**src/rtl/fp16_accumulator_if.sv**
```systemverilog
// fp16_accumulator_if
//   Handshake bundle between the FP16 product stream, the accumulator and
//   the result consumer.
//   Product side : in_valid, in_data[15:0], in_last, in_ready
//   Result side  : out_valid, out_data[15:0], out_count[CNT_W-1:0], out_ready
//   slave modport  : accumulator view
//   master modport : producer/consumer view (testbench or upstream logic)
interface fp16_accumulator_if #(
  parameter int CNT_W = 8
);
  logic             in_valid;
  logic [15:0]      in_data;
  logic             in_last;
  logic             in_ready;
  logic             out_valid;
  logic [15:0]      out_data;
  logic [CNT_W-1:0] out_count;
  logic             out_ready;

  modport slave (
    input  in_valid, in_data, in_last, out_ready,
    output in_ready, out_valid, out_data, out_count
  );

  modport master (
    output in_valid, in_data, in_last, out_ready,
    input  in_ready, out_valid, out_data, out_count
  );
endinterface

```
**src/rtl/fp16_accumulator.sv**
```systemverilog
// fp16_accumulator
//   Sequential FP16 (1-5-10, bias 15) running-sum accumulator. Each accepted
//   product is added into acc over ALIGN/ADD/NORM (truncating, denormals
//   flushed, no inf/NaN). After the beat flagged in_last the sum and beat
//   count are held on the output handshake, then cleared once consumed.
//   Ports:
//     clk  - rising-edge clock
//     rst  - synchronous active-high reset
//     bus  - fp16_accumulator_if.slave (product in, result out)
//   Build option:
//     FP16_ACC_SAT_EN - when defined, exponent overflow saturates to
//                       +/-65504; otherwise the exponent wraps (low 5 bits).
//
//   state | meaning
//   ------+-------------------------------------------------
//   IDLE  | waiting for a product (in_ready high)
//   ALIGN | zero test, pick larger operand, shift smaller
//   ADD   | 12-bit mantissa add/subtract
//   NORM  | normalise, write acc
//   DONE  | result held on out_valid until out_ready
module fp16_accumulator #(
  parameter int CNT_W = 8
) (
  input  logic                 clk,
  input  logic                 rst,
  fp16_accumulator_if.slave    bus
);

  typedef enum logic [2:0] {IDLE, ALIGN, ADD, NORM, DONE} stateT;

  stateT            state, stateNext;
  logic [15:0]      acc;
  logic [CNT_W-1:0] count;
  logic [15:0]      xReg;
  logic             lastReg;

  // ALIGN -> ADD/NORM pipeline registers
  logic             bypass;
  logic [15:0]      bypassVal;
  logic             signL;
  logic [4:0]       expL;
  logic [10:0]      mantL;
  logic [10:0]      mantS;
  logic             subtract;
  logic [11:0]      sumReg;

  // ALIGN combinational terms
  logic        xZero, accZero, accIsL;
  logic [15:0] lOp, sOp;
  logic [4:0]  shiftD;
  logic [10:0] alignedS;

  always_comb begin
    xZero    = (xReg[14:10] == 5'd0);
    accZero  = (acc[14:10] == 5'd0);
    // Tie on magnitude keeps acc as the larger operand.
    accIsL   = (acc[14:0] >= xReg[14:0]);
    lOp      = accIsL ? acc : xReg;
    sOp      = accIsL ? xReg : acc;
    shiftD   = lOp[14:10] - sOp[14:10];
    alignedS = (shiftD >= 5'd11) ? 11'd0 : ({1'b1, sOp[9:0]} >> shiftD);
  end

  // NORM combinational terms
  logic [3:0]         lz;
  logic [10:0]        shifted;
  logic [9:0]         mantN;
  logic signed [6:0]  expCalc;
  logic [15:0]        normResult;

  always_comb begin
    lz = 4'd0;
    // Highest set bit wins, so the last hit gives the leading-zero count.
    for (int i = 0; i <= 10; i++) begin
      if (sumReg[i]) lz = 4'(10 - i);
    end
    shifted = sumReg[10:0] << lz;
    if (sumReg[11]) begin
      mantN   = sumReg[10:1];
      expCalc = $signed({2'b00, expL}) + 7'sd1;
    end else begin
      mantN   = shifted[9:0];
      expCalc = $signed({2'b00, expL}) - $signed({3'b000, lz});
    end

    if (bypass) begin
      normResult = bypassVal;
    end else if (sumReg == 12'd0 || expCalc <= 7'sd0) begin
      normResult = 16'h0000;
    end else if (expCalc >= 7'sd31) begin
`ifdef FP16_ACC_SAT_EN
      normResult = {signL, 5'h1E, 10'h3FF};
`else
      normResult = {signL, expCalc[4:0], mantN};
`endif
    end else begin
      normResult = {signL, expCalc[4:0], mantN};
    end
  end

  // FSM: state register
  always_ff @(posedge clk) begin
    if (rst) state <= IDLE;
    else     state <= stateNext;
  end

  // FSM: next state and handshake outputs
  always_comb begin
    stateNext     = state;
    bus.in_ready  = 1'b0;
    bus.out_valid = 1'b0;
    case (state)
      IDLE: begin
        bus.in_ready = 1'b1;
        if (bus.in_valid) stateNext = ALIGN;
      end
      ALIGN: stateNext = ADD;
      ADD:   stateNext = NORM;
      NORM:  stateNext = lastReg ? DONE : IDLE;
      DONE: begin
        bus.out_valid = 1'b1;
        if (bus.out_ready) stateNext = IDLE;
      end
      default: stateNext = IDLE;
    endcase
  end

  assign bus.out_data  = acc;
  assign bus.out_count = count;

  // Datapath
  always_ff @(posedge clk) begin
    if (rst) begin
      acc       <= 16'h0000;
      count     <= '0;
      xReg      <= 16'h0000;
      lastReg   <= 1'b0;
      bypass    <= 1'b0;
      bypassVal <= 16'h0000;
      signL     <= 1'b0;
      expL      <= 5'd0;
      mantL     <= 11'd0;
      mantS     <= 11'd0;
      subtract  <= 1'b0;
      sumReg    <= 12'd0;
    end else begin
      case (state)
        IDLE: begin
          if (bus.in_valid) begin
            xReg    <= bus.in_data;
            lastReg <= bus.in_last;
            if (~&count) count <= count + 1'b1;
          end
        end
        ALIGN: begin
          bypass    <= xZero | accZero;
          bypassVal <= xZero ? acc : xReg;
          signL     <= lOp[15];
          expL      <= lOp[14:10];
          mantL     <= {1'b1, lOp[9:0]};
          mantS     <= alignedS;
          subtract  <= lOp[15] ^ sOp[15];
        end
        ADD: begin
          sumReg <= subtract ? ({1'b0, mantL} - {1'b0, mantS})
                             : ({1'b0, mantL} + {1'b0, mantS});
        end
        NORM: acc <= normResult;
        DONE: begin
          if (bus.out_ready) begin
            acc   <= 16'h0000;
            count <= '0;
          end
        end
        default: ;
      endcase
    end
  end

endmodule

```
**src/flat_wrapper.sv**
```systemverilog
// flat-port wrapper written by rule: the top's interface ports become plain ports
module fp16_accumulator_flat 
#(
  parameter int CNT_W = 8
)
  (clk, rst, bus_in_valid, bus_in_data, bus_in_last, bus_out_ready, bus_in_ready, bus_out_valid, bus_out_data, bus_out_count);
  fp16_accumulator_if #(.CNT_W(CNT_W)) bus_i ();
  input  logic clk;
  input  logic rst;
  input wire logic [$bits(bus_i.in_valid)-1:0] bus_in_valid;
  input wire logic [$bits(bus_i.in_data)-1:0] bus_in_data;
  input wire logic [$bits(bus_i.in_last)-1:0] bus_in_last;
  input wire logic [$bits(bus_i.out_ready)-1:0] bus_out_ready;
  output wire logic [$bits(bus_i.in_ready)-1:0] bus_in_ready;
  output wire logic [$bits(bus_i.out_valid)-1:0] bus_out_valid;
  output wire logic [$bits(bus_i.out_data)-1:0] bus_out_data;
  output wire logic [$bits(bus_i.out_count)-1:0] bus_out_count;
  assign bus_i.in_valid = bus_in_valid;
  assign bus_i.in_data = bus_in_data;
  assign bus_i.in_last = bus_in_last;
  assign bus_i.out_ready = bus_out_ready;
  assign bus_in_ready = bus_i.in_ready;
  assign bus_out_valid = bus_i.out_valid;
  assign bus_out_data = bus_i.out_data;
  assign bus_out_count = bus_i.out_count;
  fp16_accumulator #(.CNT_W(CNT_W)) u_core (.clk(clk), .rst(rst), .bus(bus_i));
endmodule
```
**config.mk**
```make
export PLATFORM = ihp-sg13g2
export DESIGN_NAME = fp16_accumulator_flat
export DESIGN_NICKNAME = d
export VERILOG_FILES = /design/src/rtl/fp16_accumulator_if.sv /design/src/rtl/fp16_accumulator.sv /design/src/flat_wrapper.sv
export SDC_FILE = /design/constraint.sdc
export NUM_CORES = 1
export LEC_CHECK = 0
export BUFFER_PORTS_ARGS = -buffer_cell sg13g2_buf_2
export CELL_PAD_IN_SITES_DETAIL_PLACEMENT = 0
export CELL_PAD_IN_SITES_GLOBAL_PLACEMENT = 2
export CORE_ASPECT_RATIO = 0.6
export CORE_MARGIN = 20
export CORE_UTILIZATION = 43
export CTS_CLUSTER_SIZE = 6
export DETAILED_ROUTE_END_ITERATION = 12
export GPL_TIMING_DRIVEN = 0
export PLACE_DENSITY = 0.84
export SLEW_MARGIN = 30
export SYNTH_ARGS = -nofsm -noshare
export SYNTH_HDL_FRONTEND = slang
export SYNTH_SLANG_ARGS = --single-unit
```
**constraint.sdc**
```tcl
create_clock -name clk -period 6.2 [get_ports clk]
set_input_delay 0.62 -clock clk [delete_from_list [all_inputs] [get_ports clk]]
set_output_delay 0.62 -clock clk [all_outputs]
set_load 0.1 [all_outputs]
```
======== Yosys cells after proc, flatten, opt, wreduce, memory -nomap -nowiden ========
Index checks and enable logic that the tools add are counted.
operators by class
  bitwise gates (word level) .............. 2
  add/sub/neg operators ................... 6
  mux-type cells .......................... 32
  $lt $le $gt $ge ......................... 3
  eq/ne operators ......................... 7
  reductions and logical operators ........ 12
  shift operators ......................... 2
operator list
  kind                   count
  $mux W16               6
  $mux W4                11
  $pmux W16 S2           1
  $mux W8                3
  $pmux W8 S2            1
  $ge A15 B15 Y1         1
  $pmux W3 S5            1
  $add A11 B11 Y12       1
  $logic_not A12 Y1      1
  $mux W12               1
  $sub A11 B11 Y12       1
  $mux W11               1
  $shl A11 B4 Y10        1
  $shr A11 B5 Y11        1
  $logic_not A5 Y1       2
  $mux W10               1
  $mux W3                3
  $add A8 B1 Y8 const B  1
  $reduce_and A8 Y1      1
  $le A7 B1 Y1 const B   1
  $mux W7                1
  $add A5 B1 Y6 const B  1
  $eq A3 B2 Y1 const B   2
  $ne A2 B2 Y1 const B   3
  13 further kinds       17
word-level totals
  register bits after elaboration ......... 102
  input bits .............................. 21
  logic and storage cells ................. 77

======== Depth between registers and ports, before layout ========
Gate-level depths: netlist (run 1).
  word-level depth ........................ 18
  mapped depth ............................ 15
  depth with buffers taken out ............ 11

======== Least setup slack after synthesis (run 1) ========
OpenSTA, ideal clock, no wires.
  path kind ............................... flip-flop to flip-flop
  start point ............................. register u_core.acc[13] (netlist: u_core.bus.out_data[13])
  end point ............................... register u_core.mantS[4]
  stages on the path, launching flop included .. 15
  arrival ................................. 2,183 ps
  path slack .............................. 3,899 ps
  required time ........................... 6,082 ps
  path through ............................ dfrbpq_1 -> buf_1 -> xnor2_1 -> and3_1 -> a221oi_1 -> o21ai_1 -> a22oi_1 -> buf_4 -> mux2_1 -> xnor2_1 -> buf_4 -> mux2_1 -> mux2_1 -> a22oi_1 -> inv_1
between the ends
  word-level cells in the longest chain between the ends .. 5
  elaborated cells between the ends (all ways) .. 7
  those cells by class .................... 1 x add/sub; 2 x order compare; 1 x shift; 3 x mux
ends and longest elaborated chain
  what                                             line                                            source
  start, declared                                  fp16_accumulator.sv:32                          logic [15:0] acc;
  start signal, assigned                           fp16_accumulator.sv:168                         NORM: acc <= normResult;
  $ge A15 B15 Y1                                   fp16_accumulator.sv:57                          accIsL = (acc[14:0] >= xReg[14:0]);
  $mux W16, on equally long branches               fp16_accumulator.sv:58, fp16_accumulator.sv:59
  $sub A5 B5 Y5                                    fp16_accumulator.sv:60                          shiftD = lOp[14:10] - sOp[14:10];
  $ge A5 B4 Y1 or $shr A11 B5 Y11 (tied branches)  fp16_accumulator.sv:61                          alignedS = (shiftD >= 5'd11) ? 11'd0 : ({1'b1, sOp[9:0]} >> shiftD);
  $mux W11 (*)                                     fp16_accumulator.sv:61
  end signal, assigned                             fp16_accumulator.sv:161                         mantS <= alignedS;
  end, declared                                    fp16_accumulator.sv:43                          logic [10:0] mantS;
Every way passes the cells marked *; elsewhere a longest branch is shown, timed or not.
A chain may end at the register's enable or synchronous reset.

======== Worst setup path after layout (run 1) ========
  start point ............................. register u_core.xReg[12]
  end point ............................... register u_core.mantS[4]
between the ends
  word-level cells in the longest chain between the ends .. 5
  elaborated cells between the ends (all ways) .. 7
  those cells by class .................... 1 x add/sub; 2 x order compare; 1 x shift; 3 x mux
ends and longest elaborated chain
  what                                             line                                            source
  start, declared                                  fp16_accumulator.sv:34                          logic [15:0] xReg;
  start signal, assigned                           fp16_accumulator.sv:150                         xReg <= bus.in_data;
  $ge A15 B15 Y1                                   fp16_accumulator.sv:57
  $mux W16, on equally long branches               fp16_accumulator.sv:58, fp16_accumulator.sv:59
  $sub A5 B5 Y5                                    fp16_accumulator.sv:60
  $ge A5 B4 Y1 or $shr A11 B5 Y11 (tied branches)  fp16_accumulator.sv:61
  $mux W11 (*)                                     fp16_accumulator.sv:61
Marks and branches as above.

==> impl_results.md, run 1 <==
* Pre-CTS WS at 3290 ps
* Yosys cell types at 35
* Die area at between 40000 and 50000 um^2
* Static leakage at between 1000 and 1500 nW
* Max Clock Freq at around 340 MHz
* HP Class: reg2reg
* CTS clk-pin slew, worst paths at 30 ps
* CTS tree: done
* Initial DRC Count at about 290
* Ys Warns at 1
* Clk sink count at 102
* Min Tclk post-route at 2930 ps
* Die width at 273 um
* Final Max Slew Viols at 0
* Largest cells by area after synthesis: dfrbpq_1 36%, mux2_1 6.7%, nand2_1 6.5%
* Setup CP Type: reg2reg
* Buffers added on ports at 45
* Drt drc at 0
* First-pass GRT wire length at roughly 55000 um
* Vias in the first global route at between 8000 and 9000
* Slew @ Worst Pin at ~430 ps
* Post-synth top area cell: dfrbpq_1
* Worst path required time at 6390 ps
* Grt total ovfl at 0
* 1st-pass router iterations at 6
* Syn-to-layout area delta at 16.7%
* CTS Buffer Depth at 2
* Register area share after synthesis at between 30 and 40%
* Initial Util at 44.4%
* Unrepaired setup endpoints after global routing: no
* Initial antenna violation count at 0
* MaxCap Viol Count at 0
* Slew Limit Headroom at roughly 83%
* I/O pin count at 47
* TAP cells at 0
* Crit end category: flop
* Arr. time, crit path at 3120 ps
* Worst skew pair latency at roughly 300 ps
* Detail Placement HPWL at around 30000 um
* DRT Wirelength at 36100 um
* Main synth FF type: dfrbpq_1
* Setup TNS at 0 ps
* Clk_skew at 4.29 ps
* Drt via density at around 6.0
* Final Hold Fails at 0
* Fin crit share at 47.3%
* Die H at around 180 um
* Worst vdd ir at 0.00334 V
* Clock Tree Root: buf_8
* Clk network pwr share at between 20% and 30%
* Number of CTS-inserted buffers at 17
* Synth top area share at approximately 36%
* Nets@finish at about 1300
* Max-fanout violation count at 1
* Count leader, synth: nand2_1
* Worst-path fanout max at 8
* Flops & latches, synth at 102
* Largest net degree at the start of global routing at 17
* Status: finished, violations left
* Via Count at between 7000 and 8000
* Syn_area_per_cell at between 10 and 15 um^2
* Final setup viols at 0
* Cell Area, Synth at about 14000 um^2
* Routed length per instance at 28.3 um
* Row Count at 36
* Comb pwr share at 31.0%
* Share of cells above drive strength 1 at roughly 6.8%
* Total track usage at 9.72%
* Final setup margin at 3270 ps
* Synth Instances at 1045
* Startpoint types: flop
* Failing checks: max-fanout violations
* Internal power at about 0.0016 W
* Post-CTS setup buffers at 0
* Net switching power at 0.000647 W
* Routed Antenna Nets at 0
* H-tree depth at 4
* Hold buffers post-CTS at 0
* N_diodes at 0
* Core box area at between 30000 and 40000 um^2
* Switching share of total power at 28.5%
* Cts repair resizes at 0
* GPL Wtd Cong at 0.494
* Commonest cells post-synth: 126 x nand2_1, 116 x nor2_1, 102 x dfrbpq_1
* Cell area power density at 138 nW/um^2
* Register share of total power at 42.7%
[worst max-delay path: stages (launching register included)]
cell	delay (ps)
dfrbpq_1	190
buf_8	80
buf_1	170
xnor2_1	270
and3_1	170
a221oi_1	200
o21ai_1	110
a22oi_1	110
buf_4	120
buf_1	190
mux2_1	220
xnor2_1	150
buf_4	160
buf_1	180
mux2_1	230
mux2_1	140
a22oi_1	100
inv_1	40
[stage by stage]
stage | cell area (um^2) | util [%] | hold slack, ps | total power (W) | std cells
final | 16400 | 51.8 | 302 | 0.00227 | 1274
after global routing | 16400 | 51.8 | 318 | 0.00237 | 1274
after CTS | 16400 | 51.8 | 302 | 0.00227 | 1274
after detailed placement | 15600 | 49.2 | 293 | 0.00167 | 1247
after global placement | 15200 | 48.0 | 297 | 0.00164 | 1191
after floorplan | 14800 | - | 278 | 0.00149 | 1146
[routing by layer]
layer	vias up	global-route usage [%]	routed length, um
Metal1	3991	-	-
Metal2	3515	18.6	15400
Metal3	127	19.8	19700
Metal4	11	0.0860	755
Metal5	-	0.219	250
[final timing paths]
check                  startpoint  depth (start not counted)  slack [ps]                       to
setup reg to reg  u_core.xReg[12]                         17        3270          u_core.mantS[4]
setup / recovery  u_core.xReg[12]                         17        3270          u_core.mantS[4]
hold reg to reg      u_core.signL                          2         300  u_core.bus.out_data[15]
hold / removal       u_core.signL                          2         300  u_core.bus.out_data[15]
[power by group through the flow]
stage,Combinational [W],Clock [W],Sequential [W]
floorplan,0.000505,0,0.000982
global placement,0.000666,0,0.000978
detailed placement,0.000688,0,0.000979
CTS,0.000693,0.000606,0.000970
global route,0.000769,0.000629,0.000974
finish,0.000703,0.000598,0.000971
[area by class of cell]
cell class              count  area (um^2)
fillers                  1934        15300
multi-input cells         781         7900
flip-flops and latches    102         5000
plain buffers             111          875
repair buffers            101          815
clock buffers              17          749
tie cells                 102          740
inverters                  50          272
clock inverters            10         54.4
[registers in the layout (all words and copies together) (netlist names)]
name                  count
u_core.bus.out_count      8
u_core.bus.out_data      16
u_core.bypass             1
u_core.bypassVal         16
u_core.expL               5
u_core.lastReg            1
u_core.mantL             11
u_core.mantS             11
u_core.signL              1
u_core.state              3
u_core.subtract           1
u_core.sumReg            12
u_core.xReg              16
[cells in the final DEF, fill, tap and decap left out]
cell / synthesis / final
a21o_1: 10 / 10
a21oi_1: 93 / 93
a21oi_2: 1 / 1
a221oi_1: 25 / 25
a22oi_1: 25 / 25
and2_1: 20 / 20
and3_1: 4 / 4
and4_1: 3 / 3
buf_1: 96 / 152
buf_16: 0 / 16
buf_2: 9 / 54
buf_4: 5 / 5
buf_8: 1 / 2
dfrbpq_1: 102 / 102
inv_1: 50 / 60
mux2_1: 52 / 52
mux4_1: 6 / 6
nand2_1: 126 / 126
nand2_2: 3 / 3
nand2b_1: 30 / 30
nand3_1: 22 / 22
nand3b_1: 5 / 5
nand4_1: 4 / 4
nor2_1: 116 / 116
nor2b_1: 18 / 18
nor3_1: 56 / 56
nor3_2: 2 / 2
nor4_1: 9 / 9
nor4_2: 3 / 3
o21ai_1: 93 / 93
or2_1: 7 / 7
or3_1: 3 / 3
or4_1: 5 / 5
tiehi: 1 / 102
xnor2_1: 32 / 32
xor2_1: 8 / 8
[kinds of logic after synthesis]
| kind of cell | count (synthesis) | synth area share [%] |
|---|---|---|
| buffers and inverters | 161 | 8.16 |
| flip-flops | 102 | 35.6 |
| multiplexers | 58 | 8.34 |
| XOR/XNOR | 40 | 4.13 |
| AND/OR/NAND/NOR | 436 | 26.2 |
| AO/OA/AOI/OAI | 247 | 17.5 |
| other | 1 | 0.0516 |
Power figures use the tool's default switching activity.
==> run 2: changes to the inputs <==
--- a/config.mk
+++ b/config.mk
@@ -10,11 +10,11 @@
 export CELL_PAD_IN_SITES_GLOBAL_PLACEMENT = 2
 export CORE_ASPECT_RATIO = 0.6
 export CORE_MARGIN = 20
-export CORE_UTILIZATION = 43
+export CORE_UTILIZATION = 40
 export CTS_CLUSTER_SIZE = 6
 export DETAILED_ROUTE_END_ITERATION = 12
 export GPL_TIMING_DRIVEN = 0
-export PLACE_DENSITY = 0.84
+export PLACE_DENSITY = 0.79
 export SLEW_MARGIN = 30
 export SYNTH_ARGS = -nofsm -noshare
 export SYNTH_HDL_FRONTEND = slang
==> constraint.sdc (replaced) <==
create_clock -name clk -period 2.9 [get_ports clk]
set_input_delay 0.29 -clock clk [delete_from_list [all_inputs] [get_ports clk]]
set_output_delay 0.29 -clock clk [all_outputs]
set_load 0.1 [all_outputs]
==> run 2 against run 1 <==
Against the previous run: the flow still finishes with violations (max-fanout violations); sequential cell count unchanged; wire length increased by 3.3%; total power increased by 110%; clock power increased by 120%; worst setup slack got worse by 3100 ps; fmax increased by 7.9%; core utilization decreased by 3.2 points; global-route usage decreased by 0.16 points; sequential share of layout area about the same; cell area about the same; critical endpoint is now u_core.mantS[6]; largest cell class unchanged.
==> impl_results.md, run 2 (synthesis results as in run 1) <==
* Status: finished, violations left
* Failing checks: max-fanout violations
* Worst skew pair latency at 310 ps
* Min-Delay Endpoint: u_core.xReg[2]
* Clk_skew at 7.33 ps
* Most frequent cells in the layout: 152 x buf_1, 126 x nand2_1, 116 x nor2_1
* Core box area at 33800 um^2
* Clock Tree Root: buf_8
* Hold buffers post-CTS at 0
* Initial DRC Count at 329
* Grt total ovfl at 0
* Via Count at 7657
* Worst-path fanout max at 8
* Drt via density at 6.01
* Routed length per instance at slightly below 30 um
* Total track usage at a little under a tenth
* Cell area power density at 296 nW/um^2
* Row Count at 37
* Clk sink count at 102
* HP Class: in2reg
* Fillers at 2113
* Final setup viols at 0
* TAP cells at 0
* Largest net degree at the start of global routing at 17
* Max-fanout violation count at 1
* DRT Wirelength at 37300 um
* Multi-input gate area at 7900 um^2
* Crit end category: flop
* Slew Limit Headroom at approximately 83%
* Share of cells above drive strength 1 at 6.82%
* Final setup margin at around 180 ps
* Commonest non-fill, non-tap cell in the layout: buf_1
* Worst path required time at just over 3000 ps
* Pre-CTS WS at approximately 42 ps
* Initial antenna violation count at 0
* Setup TNS at 0 ps
* Fin crit share at 93.8%
* Die area at 52200 um^2
* Min-delay src: bus_in_data[2]
* MaxCap Viol Count at 0
* Initial Util at 41.6%
* R2r setup slk at 180 ps
* Vias in the first global route at 8143
* Number of CTS-inserted buffers at 17
* CTS clk-pin slew, worst paths at 30 ps
* Worst reg2reg endpoint: u_core.mantS[6]
* Worst r2r src: u_core.xReg[12]
* Hold Crit Depth at 3
* Final Max Slew Viols at 0
* GPL Wtd Cong at 0.495
* 1st-pass router iterations at 4
* Syn-to-layout area delta at 16.8%
* I/O pin count at between 40 and 50
* Worst vdd ir at 0.00342 V
* Arr. time, crit path at 2910 ps
* Buffers added on ports at 45
* Min Tclk post-route at about 2700 ps
* H-tree depth at 4
* Static leakage at approximately 1100 nW
* Final Hold Fails at 0
* CTS Buffer Depth at 2
* Worst Reg-to-Reg Cells at 17
* Startpoint types: flop
* Nets@finish at 1288
* Die H at approximately 190 um
* N_diodes at 0
* Die width at between 200 and 300 um
* Detail Placement HPWL at 30800 um
* CTS tree: done
* Drt drc at 0
* Slew @ Worst Pin at 432 ps
* Setup CP Type: reg2reg
* Routed Antenna Nets at 0
* Max Clock Freq at 368 MHz
* First-pass GRT wire length at 56200 um
* Sequential Area at ~5000 um^2
## run 2: changes by cell type in the layout (fill, tap and decap cells not counted)
cell   change
buf_2      +1
## run 2: worst max-delay path by stage
stage                            startpoint                endpoint  slack (ps)  depth (start not counted)
finish                      u_core.xReg[12]         u_core.mantS[6]         180                         17
global route                u_core.xReg[12]         u_core.mantS[1]          -1                         17
CTS                         u_core.xReg[12]         u_core.mantS[6]          20                         17
detailed placement          u_core.xReg[12]         u_core.mantS[6]          40                         17
global placement           u_core.sumReg[8]  u_core.bus.out_data[1]         550                         14
floorplan           u_core.bus.out_data[13]         u_core.mantS[4]         600                         14
## run 2: report_power, final
group / total (W) / internal (W) / switching (W)
logic: 0.00150 / 0.000599 / 0.000903
registers: 0.00207 / 0.00204 / 0.0000380
clock network: 0.00129 / 0.000837 / 0.000451
## run 2: metal layers
| metal | share of wire (%) | routed length [um] | global-route usage [%] |
|---|---|---|---|
| Metal5 | 0.62 | 232 | 0.209 |
| Metal3 | 55 | 20500 | 18.7 |
| Metal2 | 42 | 15700 | 19.2 |
| Metal4 | 2.2 | 829 | 0.0339 |
## run 2: worst max-delay path: stages, from the launching register on
cell,delay (ps)
dfrbpq_1,190
buf_8,80
buf_1,170
nor2b_1,200
o21ai_1,90
a221oi_1,190
o21ai_1,120
a22oi_1,110
buf_4,110
buf_1,200
mux2_1,220
xnor2_1,140
buf_4,150
buf_1,180
mux2_1,220
nor2_1,60
a21oi_1,40
a21o_1,130
## run 2: area by class of cell
cell class	instances	share of cell area, %
Inverter	50	1.66
Sequential cell	102	30.4
Clock buffer	17	4.57
Clock inverter	10	0.332
Tie cell	102	4.51
Buffer	111	5.33
Multi-Input combinational cell	781	48.1
Timing Repair Buffer	102	5.02
## run 2: metrics by stage
step                utilization (%)  instance area, um^2  hold WS, ps  power [W]  std cells
finish                         48.6                16400          157    0.00487       1275
global route                   48.6                16400          140    0.00509       1275
CTS                            48.6                16400          128    0.00488       1274
detailed placement             46.2                15600          297    0.00357       1247
global placement               45.0                15200          295    0.00353       1191
floorplan                         -                14800          278    0.00318       1146
## run 2: what timing repair did
| action | 4_1_cts | 5_1_grt |
|---|---|---|
| gates resized for setup | 0 | 1 |
| setup endpoints to repair | 0 | 17 |
| setup buffers | 0 | 1 |
==> run 3: changes to the inputs <==
--- a/config.mk
+++ b/config.mk
@@ -5,16 +5,16 @@
 export SDC_FILE = /design/constraint.sdc
 export NUM_CORES = 1
 export LEC_CHECK = 0
-export BUFFER_PORTS_ARGS = -buffer_cell sg13g2_buf_2
 export CELL_PAD_IN_SITES_DETAIL_PLACEMENT = 0
 export CELL_PAD_IN_SITES_GLOBAL_PLACEMENT = 2
 export CORE_ASPECT_RATIO = 0.6
 export CORE_MARGIN = 20
-export CORE_UTILIZATION = 40
+export CORE_UTILIZATION = 41
 export CTS_CLUSTER_SIZE = 6
 export DETAILED_ROUTE_END_ITERATION = 12
+export DONT_BUFFER_PORTS = 1
 export GPL_TIMING_DRIVEN = 0
-export PLACE_DENSITY = 0.79
+export PLACE_DENSITY = 0.78
 export SLEW_MARGIN = 30
 export SYNTH_ARGS = -nofsm -noshare
 export SYNTH_HDL_FRONTEND = slang
==> run 3 against run 2 <==
Against the previous run: the run still ends with max-fanout violations unresolved; total power shrank 0.86%; cell area shrank 2.3%; worst setup slack lost 19 ps; wire length shrank 1.5%; via count shrank 1.4%; clock power is essentially flat; clock-buffer cell count is the same; worst hold slack lost 65 ps; largest power group unchanged.
==> impl_results.md, run 3 (synthesis results as in run 1) <==
* Largest net degree at the start of global routing at 17
* Unrepaired setup endpoints after global routing: no
* Slew Limit Headroom at 44.1%
* Multi-input gate area at 7900 um^2
* First-pass GRT wire length at ~55000 um
* Initial antenna violation count at 0
* Cell area power density at approximately 300 nW/um^2
* Clk_skew at 6.55 ps
* N_diodes at 0
* H-tree depth at 4
* Total track usage at 9.59%
* Internal power at between 0.003 and 0.004 W
* Number of CTS-inserted buffers at 17
* Worst path required time at 3080 ps
* 1st-pass router iterations at 6
* Detail Placement HPWL at 30500 um
* Final Max Slew Viols at 0
* I/O pin count at 47
* Row Count at 37
* Final setup viols at 0
* Clk sink count at 102
* Die area at 51200 um^2
* Routed length per instance at 29.9 um
* Placed Instances at 1202
* Worst stage delay on the critical path at 320 ps
* Share of cells above drive strength 1 at 3.98%
* Final Hold Fails at 0
* Post-layout util at 48.0%
* Static leakage at 1140 nW
* Grt total ovfl at 0
* Comb pwr share at about 30%
* Cell mode on critical path: buf_2
* CP cell instances: buf_2 -> buf_1 -> nor2b_1 -> o21ai_1 -> a221oi_1 -> o21ai_1 -> a22oi_1 -> buf_4 -> buf_2 -> buf_2 -> buf_1 -> mux4_1 -> mux2_1 -> nor2_1 -> a21oi_1 -> a21o_1
* Post-route insts no fill at 1231
* Fillers at 2071
* Hold buffers post-CTS at 0
* HP Class: in2reg
* Most frequent cells in the layout: 150 x buf_1, 126 x nand2_1, 116 x nor2_1
* CP delay by family, top: buffers and inverters
* Worst skew pair latency at 300 ps
* Die width at 279 um
* Startpoint types: flop
* Initial Util at 42.1%
* Net switching power at ~0.0014 W
* Worst vdd ir at 0.00566 V
* Buffers added on ports at 0
* Clk network pwr share at 26.3%
* CTS clk-pin slew, worst paths at 30 ps
* Via Count at 7549
* Fin crit share at 94.4%
* Syn-to-layout area delta at 14.1%
* Min Tclk post-route at about 2700 ps
* Setup CP Type: reg2reg
* Slowest CP cell: dfrbpq_2
* Max Clock Freq at 365 MHz
* Worst hold margin at 92.1 ps
* Routed Antenna Nets at 0
* MaxCap Viol Count at 0
* Switching share of total power at approximately 28%
* Nets@finish at 1244
* Register share of total power at between 40 and 50%
* Vias in the first global route at just under 8000
* Worst path bufs/invs at 6
* CTS Buffer Depth at 2
* Sequential Area at 5000 um^2
* Drt drc at 0
* TAP cells at 0
* Core box area at 33400 um^2
* Worst-path fanout max at 8
* DRT Wirelength at 36800 um
* Arr. time, crit path at 2920 ps
* Drt via density at just over 6
* Clock Tree Root: buf_8
* GPL Wtd Cong at 0.493
* Commonest non-fill, non-tap cell in the layout: buf_1
* Initial DRC Count at between 400 and 500
* Max-fanout violation count at 1
* CTS tree: done
* Failing checks: max-fanout violations
* Slew @ Worst Pin at between 1000 and 1500 ps
* Die H at roughly 180 um
* Crit end category: flop
* Status: finished, violations left
run 3: power groups by stage:
stage / combinational, W / sequential, W / clock (W)
5_1_grt: 0.00161 / 0.00211 / 0.00135
6_report: 0.00146 / 0.00210 / 0.00127
2_1_floorplan: 0.00108 / 0.00210 / 0
3_3_place_gp: 0.00140 / 0.00212 / 0
4_1_cts: 0.00145 / 0.00210 / 0.00129
3_5_place_dp: 0.00144 / 0.00212 / 0
run 3: final timing paths:
kind	cells past startpoint	startpoint	end	slack, ps
worst max register to register	16	u_core.bus.out_data[12]	u_core.mantS[5]	160
worst max-delay path	16	u_core.bus.out_data[12]	u_core.mantS[5]	160
worst min-delay path	2	bus_in_data[2]	u_core.xReg[2]	90
worst min register to register	2	u_core.lastReg	u_core.lastReg	310
run 3: layout make-up:
type | instances | area share [%]
plain buffers | 111 | 5.47
repair buffers | 58 | 2.69
clock inverters | 10 | 0.340
flip-flops and latches | 102 | 31.2
multi-input cells | 781 | 49.3
inverters | 50 | 1.70
tie cells | 102 | 4.62
clock buffers | 17 | 4.67
run 3: repair_timing:
action,4_1_cts,5_1_grt
setup buffers,0,2
pin swaps,0,3
endpoints found under the setup margin,10,11
gates resized for setup,5,4
run 3: metal layers:
metal | global-route usage, % | vias to the layer above | wire length, um
Metal1 | - | 3907 | -
Metal2 | 19.1 | 3529 | 16000
Metal3 | 19.1 | 113 | 20100
Metal4 | 0 | 0 | 609
Metal5 | 0 | - | 0
run 3: metrics by stage:
stage / total power (W) / setup WS [ps] / setup TNS (ps) / area [um^2]
2_1_floorplan: 0.00318 / 599 / 0 / 14800
3_3_place_gp: 0.00352 / 165 / 0 / 14800
3_5_place_dp: 0.00355 / -207 / -1150 / 15200
4_1_cts: 0.00484 / 4.77 / 0 / 16000
5_1_grt: 0.00506 / 11.3 / 0 / 16000
6_report: 0.00482 / 161 / 0 / 16000
